$ cat src/rtl/calc_sequencer.sv
// Entry-phase sequencer for the keypad calculator: gates key presses, counts digits, launches the ALU.
// Optional macro AUTO_ADVANCE_EN: a digit that fills the operand advances the phase without EXE.
module calc_sequencer #(
  parameter int HEX_DIGITS = 4,
  parameter int DEC_DIGITS = 5,
  parameter int TIMEOUT    = 255
) (
  input  logic       clk,
  input  logic       reset,
  input  logic       boton,
  input  logic [4:0] valor,
  input  logic       mode,
  input  logic [4:0] operador,
  input  logic       alu_done,
  input  logic       alu_err,
  output logic [1:0] estado,
  output logic       boton_fwd,
  output logic [4:0] valor_fwd,
  output logic       alu_start,
  output logic       busy,
  output logic       err,
  output logic [2:0] digit_cnt
);

  localparam int TW = $clog2(TIMEOUT + 1);

  typedef enum logic [2:0] {OP1, OP2, OPR, EXEC, SHOW, ERROR} state_t;

  state_t          state_reg, state_next;
  logic [2:0]      cnt_reg, cnt_next;
  logic [TW-1:0]   timer_reg, timer_next;
  logic            start_reg, start_next;
  logic            fwd;
  logic [2:0]      limit;
  logic            is_digit, is_exe, is_ce, is_ac, is_op;
  state_t          phase_adv;

  assign is_digit  = (valor <= 5'h0F);
  assign is_exe    = (valor == 5'h13);
  assign is_ce     = (valor == 5'h16);
  assign is_ac     = (valor == 5'h17);
  assign is_op     = !is_digit && !is_exe && !is_ce && !is_ac;
  assign limit     = mode ? 3'(DEC_DIGITS) : 3'(HEX_DIGITS);
  assign phase_adv = (state_reg == OP1) ? OP2 : OPR;

  always_ff @(posedge clk) begin
    if (reset) begin
      state_reg <= OP1;
      cnt_reg   <= 3'd0;
      timer_reg <= '0;
      start_reg <= 1'b0;
    end else begin
      state_reg <= state_next;
      cnt_reg   <= cnt_next;
      timer_reg <= timer_next;
      start_reg <= start_next;
    end
  end

  always_comb begin
    state_next = state_reg;
    cnt_next   = cnt_reg;
    timer_next = timer_reg;
    start_next = 1'b0;
    fwd        = 1'b0;
    // AC overrides everything, including a pending ALU result
    if (boton && is_ac) begin
      fwd        = 1'b1;
      state_next = OP1;
      cnt_next   = 3'd0;
    end else begin
      case (state_reg)
        OP1, OP2: begin
          if (boton) begin
            if (is_digit) begin
              if (cnt_reg < limit) begin
                fwd      = 1'b1;
                cnt_next = cnt_reg + 3'd1;
`ifdef AUTO_ADVANCE_EN
                if (cnt_reg + 3'd1 == limit) begin
                  state_next = phase_adv;
                  cnt_next   = 3'd0;
                end
`endif
              end
            end else if (is_ce) begin
              fwd      = 1'b1;
              cnt_next = 3'd0;
            end else if (is_exe) begin
              fwd        = 1'b1;
              state_next = phase_adv;
              cnt_next   = 3'd0;
            end
          end
        end
        OPR: begin
          if (boton) begin
            if (is_op || is_ce) begin
              fwd = 1'b1;
            end else if (is_exe && operador != 5'h18) begin
              start_next = 1'b1;
              state_next = EXEC;
              timer_next = '0;
            end
          end
        end
        EXEC: begin
          timer_next = timer_reg + 1'b1;
          if (alu_done) begin
            state_next = alu_err ? ERROR : SHOW;
          end else if (timer_reg == TW'(TIMEOUT - 1)) begin
            state_next = ERROR;
          end
        end
        SHOW, ERROR: begin
          if (boton && is_exe) begin
            fwd        = 1'b1;
            state_next = OP1;
            cnt_next   = 3'd0;
          end
        end
        default: state_next = OP1;
      endcase
    end
  end

  always_comb begin
    case (state_reg)
      OP1:         estado = 2'd0;
      OP2:         estado = 2'd1;
      OPR, EXEC:   estado = 2'd2;
      default:     estado = 2'd3;
    endcase
  end

  assign boton_fwd = fwd;
  assign valor_fwd = valor;
  assign alu_start = start_reg;
  assign busy      = (state_reg == EXEC);
  assign err       = (state_reg == ERROR);
  assign digit_cnt = cnt_reg;

endmodule
$ cat config.mk
export PLATFORM = ihp-sg13g2
export DESIGN_NAME = calc_sequencer
export DESIGN_NICKNAME = d
export VERILOG_FILES = /design/src/rtl/calc_sequencer.sv
export SDC_FILE = /design/constraint.sdc
export NUM_CORES = 1
export LEC_CHECK = 0
export ABC_AREA = 1
export BUFFER_PORTS_ARGS = -buffer_cell sg13g2_buf_2
export CORE_MARGIN = 30
export CORE_UTILIZATION = 50
export CTS_BUF_LIST = sg13g2_buf_8
export DETAILED_ROUTE_END_ITERATION = 12
export PLACE_DENSITY = 0.75
export SLEW_MARGIN = 20
export SYNTH_ARGS = -nofsm -noshare
export SYNTH_HDL_FRONTEND = slang
export SYNTH_SLANG_ARGS = --single-unit
$ cat constraint.sdc
create_clock -name clk -period 1.5 [get_ports clk]
set_input_delay 0.45 -clock clk [delete_from_list [all_inputs] [get_ports clk]]
set_output_delay 0.45 -clock clk [all_outputs]
set_load 0.005 [all_outputs]
==> reports/metrics.yaml, run 1 <==
ios: 30
largest_reg_flops: 8
outcome: "finished, violations left"
clock_sinks: 15
gp_congestion: 0.550
syn_area_per_cell_um2: 11.6
postSynthCellCount: 172
skew_ps: 1.84
grt.total_usage: 0.0432
metal3WireLength_um: 2000
hold_buffers: 0
layout_common_cells: "29 x nand2_1, 28 x nor2_1, 27 x buf_2, 25 x buf_1, 19 x inv_1"
clk_pin_slew_ps: 20
wirelength_um: 4900
drt_pass1_iterations: 4
clock_path_buffers: 2
power_leakage_nw: 75.2
slew_headroom: 0.933
path_max_fanout: 3
cp_slowest_cell: "o21ai_1"
syn_to_final_growth_pct: 41.1
wire_per_inst_um: 20.1
rows: 16
wl_metal2_um: 2710
die_width_um: 123
drtIter0Drc: 80
dr_wl_metal4_um: 192
timing.critical_path.buf_inv: 5
violations: "setup timing"
path_cells: "buf_16, inv_8, nand3_1, buf_1, inv_2, o21ai_1, nand2_1, o21ai_1, buf_2"
finalHoldViolCount: 0
final_nets: 261
finalSetupViolCount: 1
ys_seq_area_frac: 0.367
slowest_delay_ps: 130
layout_commonest_cell: "nand2_1"
setup_ws_ps: -124
ys_warn_count: 1
antennaDiodeCount: 0
grt_max_degree: 9
drv_fanout: 0
fmax_ghz: 0.616
viasPerCell: 5.16
root_buffer: "buf_8"
rsz0062_at_grt: "true"
coreArea_um2: 3800
ctsHtreeMaxLevel: 2
start_util: 0.527
worst_ir_drop_vdd_mv: 1.98
die_h_um: 123
io_buffer_count: 29
die_area_um2: 15200
num-fill-cells: 192
holdWs_ps: 320
synth-seq-cells: 15
taps: 0
crit_required_ps: 1050
dp_hpwl_um: 3740
min-delay-path-class: "reg2reg"
grt_remaining_overflow: 0
detail-route-antenna-nets: 0
grt_pass1_vias: 1256
synth.cell_area_um2: 2000
cts_buffers: 5
crit_type: "in2out"
power_density_nw_per_um2: 358
drc: 0
crit_path_end_kind: "output pin"
vias: 1260
path_delay_family: "buffers and inverters"
cap_violations: 0
maxSlewViolCount: 0
finalPower_mw: 1.01
grt_pass1_wl_um: 7590
worst_pin_slew_ps: 168
crit_top_cell: "o21ai_1"
synth_cell_types: 20
cts_tree: "built"
worst_ep_arrival_time_ps: 1170
fin_crit_sh: 1.08
insertion_delay_ps: 140
grt_antenna_before_repair: 0
final_layout_size_suffix_gt1_frac: 0.266
fin_tns_setup_ps: -124
layout_min_cycle_time_ps: 1620
startpoint_type: "input port"
where the power goes:
part	internal (mW)	switching, mW
Sequential	0.547	0.00299
Clock	0.247	0.118
Combinational	0.0484	0.0494
Total	0.842	0.171
per-layer routing:
metal   part of all wire  track usage  up-vias
Metal1                 -            -      682
Metal2              0.55        0.115      545
Metal3              0.41       0.0635       33
Metal4             0.039            0        0
Metal5                 0            0        -
logic make-up after synthesis:
group / synth area share
simple gates: 0.444
buf+inv: 0.0806
compound gates: 0.0906
flops: 0.367
xor+xnor: 0.0145
other cells: 0.00362
cells in the mapped netlist:
cell / n / area, µm²
nand4_1: 1 / 10.9
nor2_2: 5 / 54.4
nand3_1: 13 / 118
nor3_2: 2 / 32.7
nor2b_1: 6 / 54.4
a21oi_1: 14 / 127
dfrbpq_1: 15 / 735
nor2_1: 32 / 232
nand3b_1: 1 / 12.7
inv_1: 21 / 114
nand2b_1: 2 / 18.1
o21ai_1: 6 / 54.4
nor3_1: 8 / 72.6
nand2_2: 4 / 43.5
inv_4: 1 / 10.9
xor2_1: 1 / 14.5
buf_1: 5 / 36.3
tiehi: 1 / 7.26
xnor2_1: 1 / 14.5
nand2_1: 33 / 240
cell type report:
class | count | area [µm²] | area share
Inverter | 22 | 138 | 0.0488
Clock buffer | 5 | 118 | 0.0417
Clock inverter | 1 | 5.44 | 0.00193
Sequential cell | 15 | 735 | 0.260
Tie cell | 15 | 109 | 0.0385
Multi-Input combinational cell | 129 | 1160 | 0.409
Timing Repair Buffer | 57 | 566 | 0.200
worst reg2reg max path: stages, from the launching register on:
cell	delay [ps]
dfrbpq_1	230
nand2_1	110
nor2_1	130
nand2b_1	180
nor2_1	100
xor2_1	120
nand2_1	60
a21oi_1	80
worst paths after layout:
| check | start | to | slack [ps] | cells after the start |
|---|---|---|---|---|
| min reg2reg | timer_reg[3] | timer_reg[3] | 320 | 2 |
| min | timer_reg[3] | timer_reg[3] | 320 | 2 |
| max reg2reg | timer_reg[0] | timer_reg[7] | 360 | 7 |
| max | valor[3] | boton_fwd | -120 | 9 |
what timing repair did:
action                                  CTS  global route
resized for setup                        12            12
endpoints found under the hold margin     0             0
setup buffers                            12             7
pin swaps                                 4            12
endpoints found under the setup margin    1             4
cloned                                    0             0
through the flow:
step / instance area (µm²) / utilization / instances / setup WS [ps]
2_1_floorplan: 2100 / - / 186 / 83.3
3_3_place_gp: 2480 / 0.652 / 228 / -26.8
3_5_place_dp: 2480 / 0.652 / 228 / -96.7
4_1_cts: 2800 / 0.736 / 246 / -42.1
5_1_grt: 2830 / 0.743 / 244 / -192
6_report: 2830 / 0.743 / 244 / -124
Note: power is estimated with default switching activity, not from simulation.
==> run 2, diff against run 1 <==
- ABC_AREA: 1 -> default
==> run 2 against run 1 <==
The run now ends clean. Clock power is essentially flat. Total power shrank 3.1%. Cell count shrank 16%. Non-clock buffer count shrank 10.
==> reports/metrics.yaml, run 2 <==
viasPerCell: 5.99
wl_metal2_um: 2380
ys.flop_type: "dfrbpq_1"
synth_cell_types: 27
min-delay-path-class: "reg2reg"
insertion_delay_ps: 140
detail-route-antenna-nets: 0
cts_tree: "built"
drc: 0
clock_sinks: 15
finalHoldViolCount: 0
utilization: 0.667
wirelength_um: 4380
min_path_cells: 2
grt.total_usage: 0.0394
dr_wl_metal4_um: 213
dp_hpwl_um: 3590
wire_per_inst_um: 21.5
worst_ir_drop_vdd_mv: 4.40
grt_remaining_overflow: 0
rows: 16
slew_headroom: 0.924
clk_pin_slew_ps: 20
grt_max_degree: 9
drv_fanout: 0
root_buffer: "buf_8"
fmax_ghz: 0.674
slowest_delay_ps: 140
ctsHtreeMaxLevel: 2
syn_to_final_growth_pct: 27.4
finalPower_mw: 0.981
antennaDiodeCount: 0
crit_type: "in2out"
startpoint_type: "input port"
io_buffer_count: 29
cp_slowest_cell: "nor2b_2"
maxSlewViolCount: 0
metal3WireLength_um: 1790
layout_min_cycle_time_ps: 1480
vias: 1222
sequentialPowerShare: 0.559
power_frac_clock: 0.369
path_max_fanout: 2
synth_most_common_cell: "a21oi_1"
die_h_um: 123
fin_tns_setup_ps: 0
p_int_mw: 0.827
final_nets: 221
synth.top_cell.area_share: 0.372
crit_top_cell: "o21ai_1"
comb_power_share: 0.072
fin_crit_sh: 0.989
cap_violations: 0
drtIter0Drc: 144
gp_congestion: 0.525
grt_pass1_vias: 1125
skew_ps: 1.74
die_width_um: 123
syn_area_per_cell_um2: 13.2
num-fill-cells: 203
finalSetupViolCount: 0
switching_share: 0.157
worst_pin_slew_ps: 191
power_density_nw_per_um2: 390
postSynthCellCount: 150
layout_commonest_cell: "buf_2"
clock_path_buffers: 2
worst_ep_arrival_time_ps: 1030
grt_pass1_wl_um: 6900
yosys.area.top_type: "dfrbpq_1"
cts_buffers: 5
drt_pass1_iterations: 4
switching_power_mw: 0.154
synthTopCellsByArea: "dfrbpq_1 37%, a21oi_1 8.3%, o21ai_1 6.9%"
largest_reg_flops: 8
die_area_um2: 15100
ys_seq_area_frac: 0.372
coreArea_um2: 3770
layout_common_cells: "30 x buf_2, 18 x a21oi_1"
power_leakage_nw: 89.7
taps: 0
synth_top_cells_by_count: "18 x a21oi_1, 15 x dfrbpq_1, 15 x o21ai_1, 12 x nor2_1, 11 x nand2b_1"
start_util: 0.524
crit_required_ps: 1050
rr_worst_depth: 6
path_cells: "buf_8, nand2b_1, o21ai_1, nor2b_2, nor3_2, o21ai_1, buf_2"
final_layout_size_suffix_gt1_frac: 0.196
crit_path_end_kind: "output pin"
synth-seq-cells: 15
ios: 30
holdWs_ps: 310
outcome: "complete, no violations"
ys_warn_count: 1
rsz0062_at_grt: "true"
grt_antenna_before_repair: 0
synth.cell_area_um2: 1980
run 2: logic make-up (layout without fill, tap and decap cells):
family,after synthesis,in the layout,synth area share
simple gates,70,70,0.336
flops,15,15,0.372
other cells,1,15,0.00367
buf+inv,23,63,0.0854
compound gates,41,41,0.203
run 2: routing by layer:
layer   vias up  part of all wire  track usage
Metal5        -                 0            0
Metal4        0             0.049     0.000298
Metal3       49              0.41       0.0554
Metal2      540              0.54        0.108
Metal1      633                 -            -
run 2: power groups by stage:
stage / sequential, mW / clock, mW / combinational, mW
after floorplan: 0.552 / 0 / 0.0366
after global placement: 0.553 / 0 / 0.0658
after detailed placement: 0.553 / 0 / 0.0674
after CTS: 0.548 / 0.371 / 0.0677
after global routing: 0.549 / 0.383 / 0.0781
final: 0.549 / 0.362 / 0.0705
run 2: area by class of cell:
type | instances | area (µm²) | area share
multi-input combinational | 111 | 1080 | 0.428
timing repair buffer | 47 | 419 | 0.167
clock buffer | 5 | 118 | 0.0469
inverter | 10 | 54.4 | 0.0216
tie | 15 | 109 | 0.0433
clock inverter | 1 | 5.44 | 0.00216
sequential | 15 | 735 | 0.292
run 2: path summary, 6_finish.rpt:
| check | start | to | slack (ps) |
|---|---|---|---|
| setup / recovery | mode | boton_fwd | 20 |
| hold / removal | timer_reg[7] | timer_reg[7] | 310 |
| setup reg to reg | timer_reg[1] | state_reg[2] | 360 |
| hold reg to reg | timer_reg[7] | timer_reg[7] | 310 |
run 2: critical path, delay by kind of cell:
kind,cells,cell delay [ps]
compound gates,2,210
buf+inv,2,150
simple gates,3,230
run 2: timing repair:
item	in CTS	in global routing
hold buffers	0	0
resized for setup	0	3
endpoints found under the setup margin	0	1
setup buffers	0	1
run 2: stage by stage:
stage          area, µm²  worst slack, ps  cells
2_1_floorplan       2080              137    164
3_3_place_gp        2360             33.5    197
3_5_place_dp        2360             2.95    197
4_1_cts             2480             17.4    203
5_1_grt             2520            -42.5    204
6_report            2520             16.2    204
==> run 3, diff against run 2 <==
==> constraint.sdc (replaced) <==
create_clock -name clk -period 1.5 [get_ports clk]
set_input_delay 0.3 -clock clk [delete_from_list [all_inputs] [get_ports clk]]
set_output_delay 0.3 -clock clk [all_outputs]
set_load 0.005 [all_outputs]
==> run 3 against run 2 <==
Hold slack improved by 4.0 ps. Sequential power barely moved. Critical endpoint is now timer_reg[5]. Wire length grew 3.1%. Largest power group unchanged. Total power up 0.30%. Utilization down 3.5 points. Maximum frequency up 12%. Setup slack better by 160 ps. First-iteration DRC count shrank 19%. Global-route usage rose by 0.15 points. Cell count is 6.4% lower. Register-to-register slack worse by 110 ps. Combinational power down 9.1%.
==> reports/metrics.yaml, run 3 (synthesized netlist as in run 2, its figures left out) <==
outcome: "complete, no violations"
min_path_cells: 2
grt_antenna_before_repair: 0
taps: 0
ios: 30
final_nets: 208
syn_to_final_growth_pct: 20.8
slew_headroom: 0.856
drc: 0
clock_path_buffers: 2
clock_sinks: 15
io_buffer_count: 29
layout_commonest_cell: "buf_2"
startpoint_type: "input port"
wirelength_um: 4520
finalInstanceArea_um2: 2390
antennaDiodeCount: 0
grt_remaining_overflow: 0
fmax_ghz: 0.755
finalHoldViolCount: 0
clk_pin_slew_ps: 20
die_width_um: 123
worst_ep_arrival_time_ps: 1330
cp-startpoint: "valor[3]"
final_layout_size_suffix_gt1_frac: 0.183
regToRegStartpoint: "state_reg[0]"
wl_metal2_um: 2590
sequentialPowerShare: 0.557
fin_crit_sh: 0.883
root_buffer: "buf_8"
cts_tree: "built"
power_density_nw_per_um2: 412
dr_wl_metal4_um: 115
crit_required_ps: 1510
comb_power_share: 0.065
detail-route-antenna-nets: 0
grt_max_degree: 9
crit_path_end_kind: "flip-flop"
cp_slowest_cell: "a22oi_1"
crit_type: "in2reg"
utilization: 0.632
cts-resized-gates: 0
fin_tns_setup_ps: 0
drv_fanout: 0
insertion_delay_ps: 140
holdWs_ps: 314
drt_pass1_iterations: 4
hold_buffers: 0
grt_pass1_vias: 1073
power_leakage_nw: 94.7
rsz0062_at_grt: "false"
rows: 16
wire_per_inst_um: 23.7
cap_violations: 0
path_max_fanout: 7
layout_min_cycle_time_ps: 1320
worst_pin_slew_ps: 360
largest_reg_flops: 8
grt.total_usage: 0.0409
skew_ps: 2.32
worst_ir_drop_vdd_mv: 4.77
ctsHtreeMaxLevel: 2
power_frac_clock: 0.378
placed_cell_area_um2: 2260
viasPerCell: 5.91
metal3WireLength_um: 1800
min_from: "timer_reg[7]"
drtIter0Drc: 117
die_area_um2: 15100
path_cells: "buf_2, nand3b_1, nand2b_1, a22oi_1, o21ai_1, a21oi_1"
layout_common_cells: "29 x buf_2, 18 x a21oi_1, 15 x o21ai_1, 15 x dfrbpq_1, 15 x tiehi"
gp_congestion: 0.524
slowest_delay_ps: 320
finalSetupViolCount: 0
cts_buffers: 5
p_int_mw: 0.823
dp_hpwl_um: 3550
maxSlewViolCount: 0
vias: 1129
rr_worst_depth: 5
grt_pass1_wl_um: 6980
coreArea_um2: 3770
switching_power_mw: 0.161
switching_share: 0.164
start_util: 0.524
min-delay-path-class: "reg2reg"
postCtsSetupRepairBufs: 0
die_h_um: 123
==> run 3: cell count changes in the layout (fill, tap and decap cells not counted), sizes merged <==
cell,before,now
buf,52,39
==> run 3: path summary, 6_finish.rpt <==
| path | end | slack [ps] |
|---|---|---|
| worst min register to register | timer_reg[7] | 310 |
| worst max-delay path | timer_reg[5] | 180 |
| worst min-delay path | timer_reg[7] | 310 |
| worst max register to register | timer_reg[5] | 250 |
==> run 3: metrics by stage <==
step                      total power [mW]  setup WS [ps]  cells
after floorplan                      0.589            396    164
after global placement               0.615            133    185
after detailed placement             0.616           46.1    185
after CTS                            0.993            184    191
after global routing                  1.01           59.3    191
final                                0.984            176    191
==> run 3: worst max-delay path: cells and delay by family <==
kind,cells,cell delay [ps]
simple gates,2,410
compound gates,3,560
buf+inv,1,70
==> run 3: per-layer routing <==
metal   vias up  GRT usage  share of wire
Metal1      603          -              -
Metal2      496      0.112           0.57
Metal3       28     0.0582           0.40
Metal4        2          0          0.025
Metal5        -          0         0.0015
==> run 3: final cells by class <==
type | instances | area, µm²
multi-input cells | 111 | 1070
clock buffers | 5 | 118
flip-flops and latches | 15 | 735
inverters | 10 | 54.4
repair buffers | 34 | 299
tie cells | 15 | 109
fillers | 228 | 1390
clock inverters | 1 | 5.44
==> run 3: power by group through the flow <==
stage	registers (mW)	logic [mW]	clock network, mW
2_1_floorplan	0.552	0.0366	0
3_3_place_gp	0.553	0.0621	0
3_5_place_dp	0.553	0.0631	0
4_1_cts	0.548	0.0637	0.381
5_1_grt	0.549	0.0703	0.396
6_report	0.548	0.0641	0.371
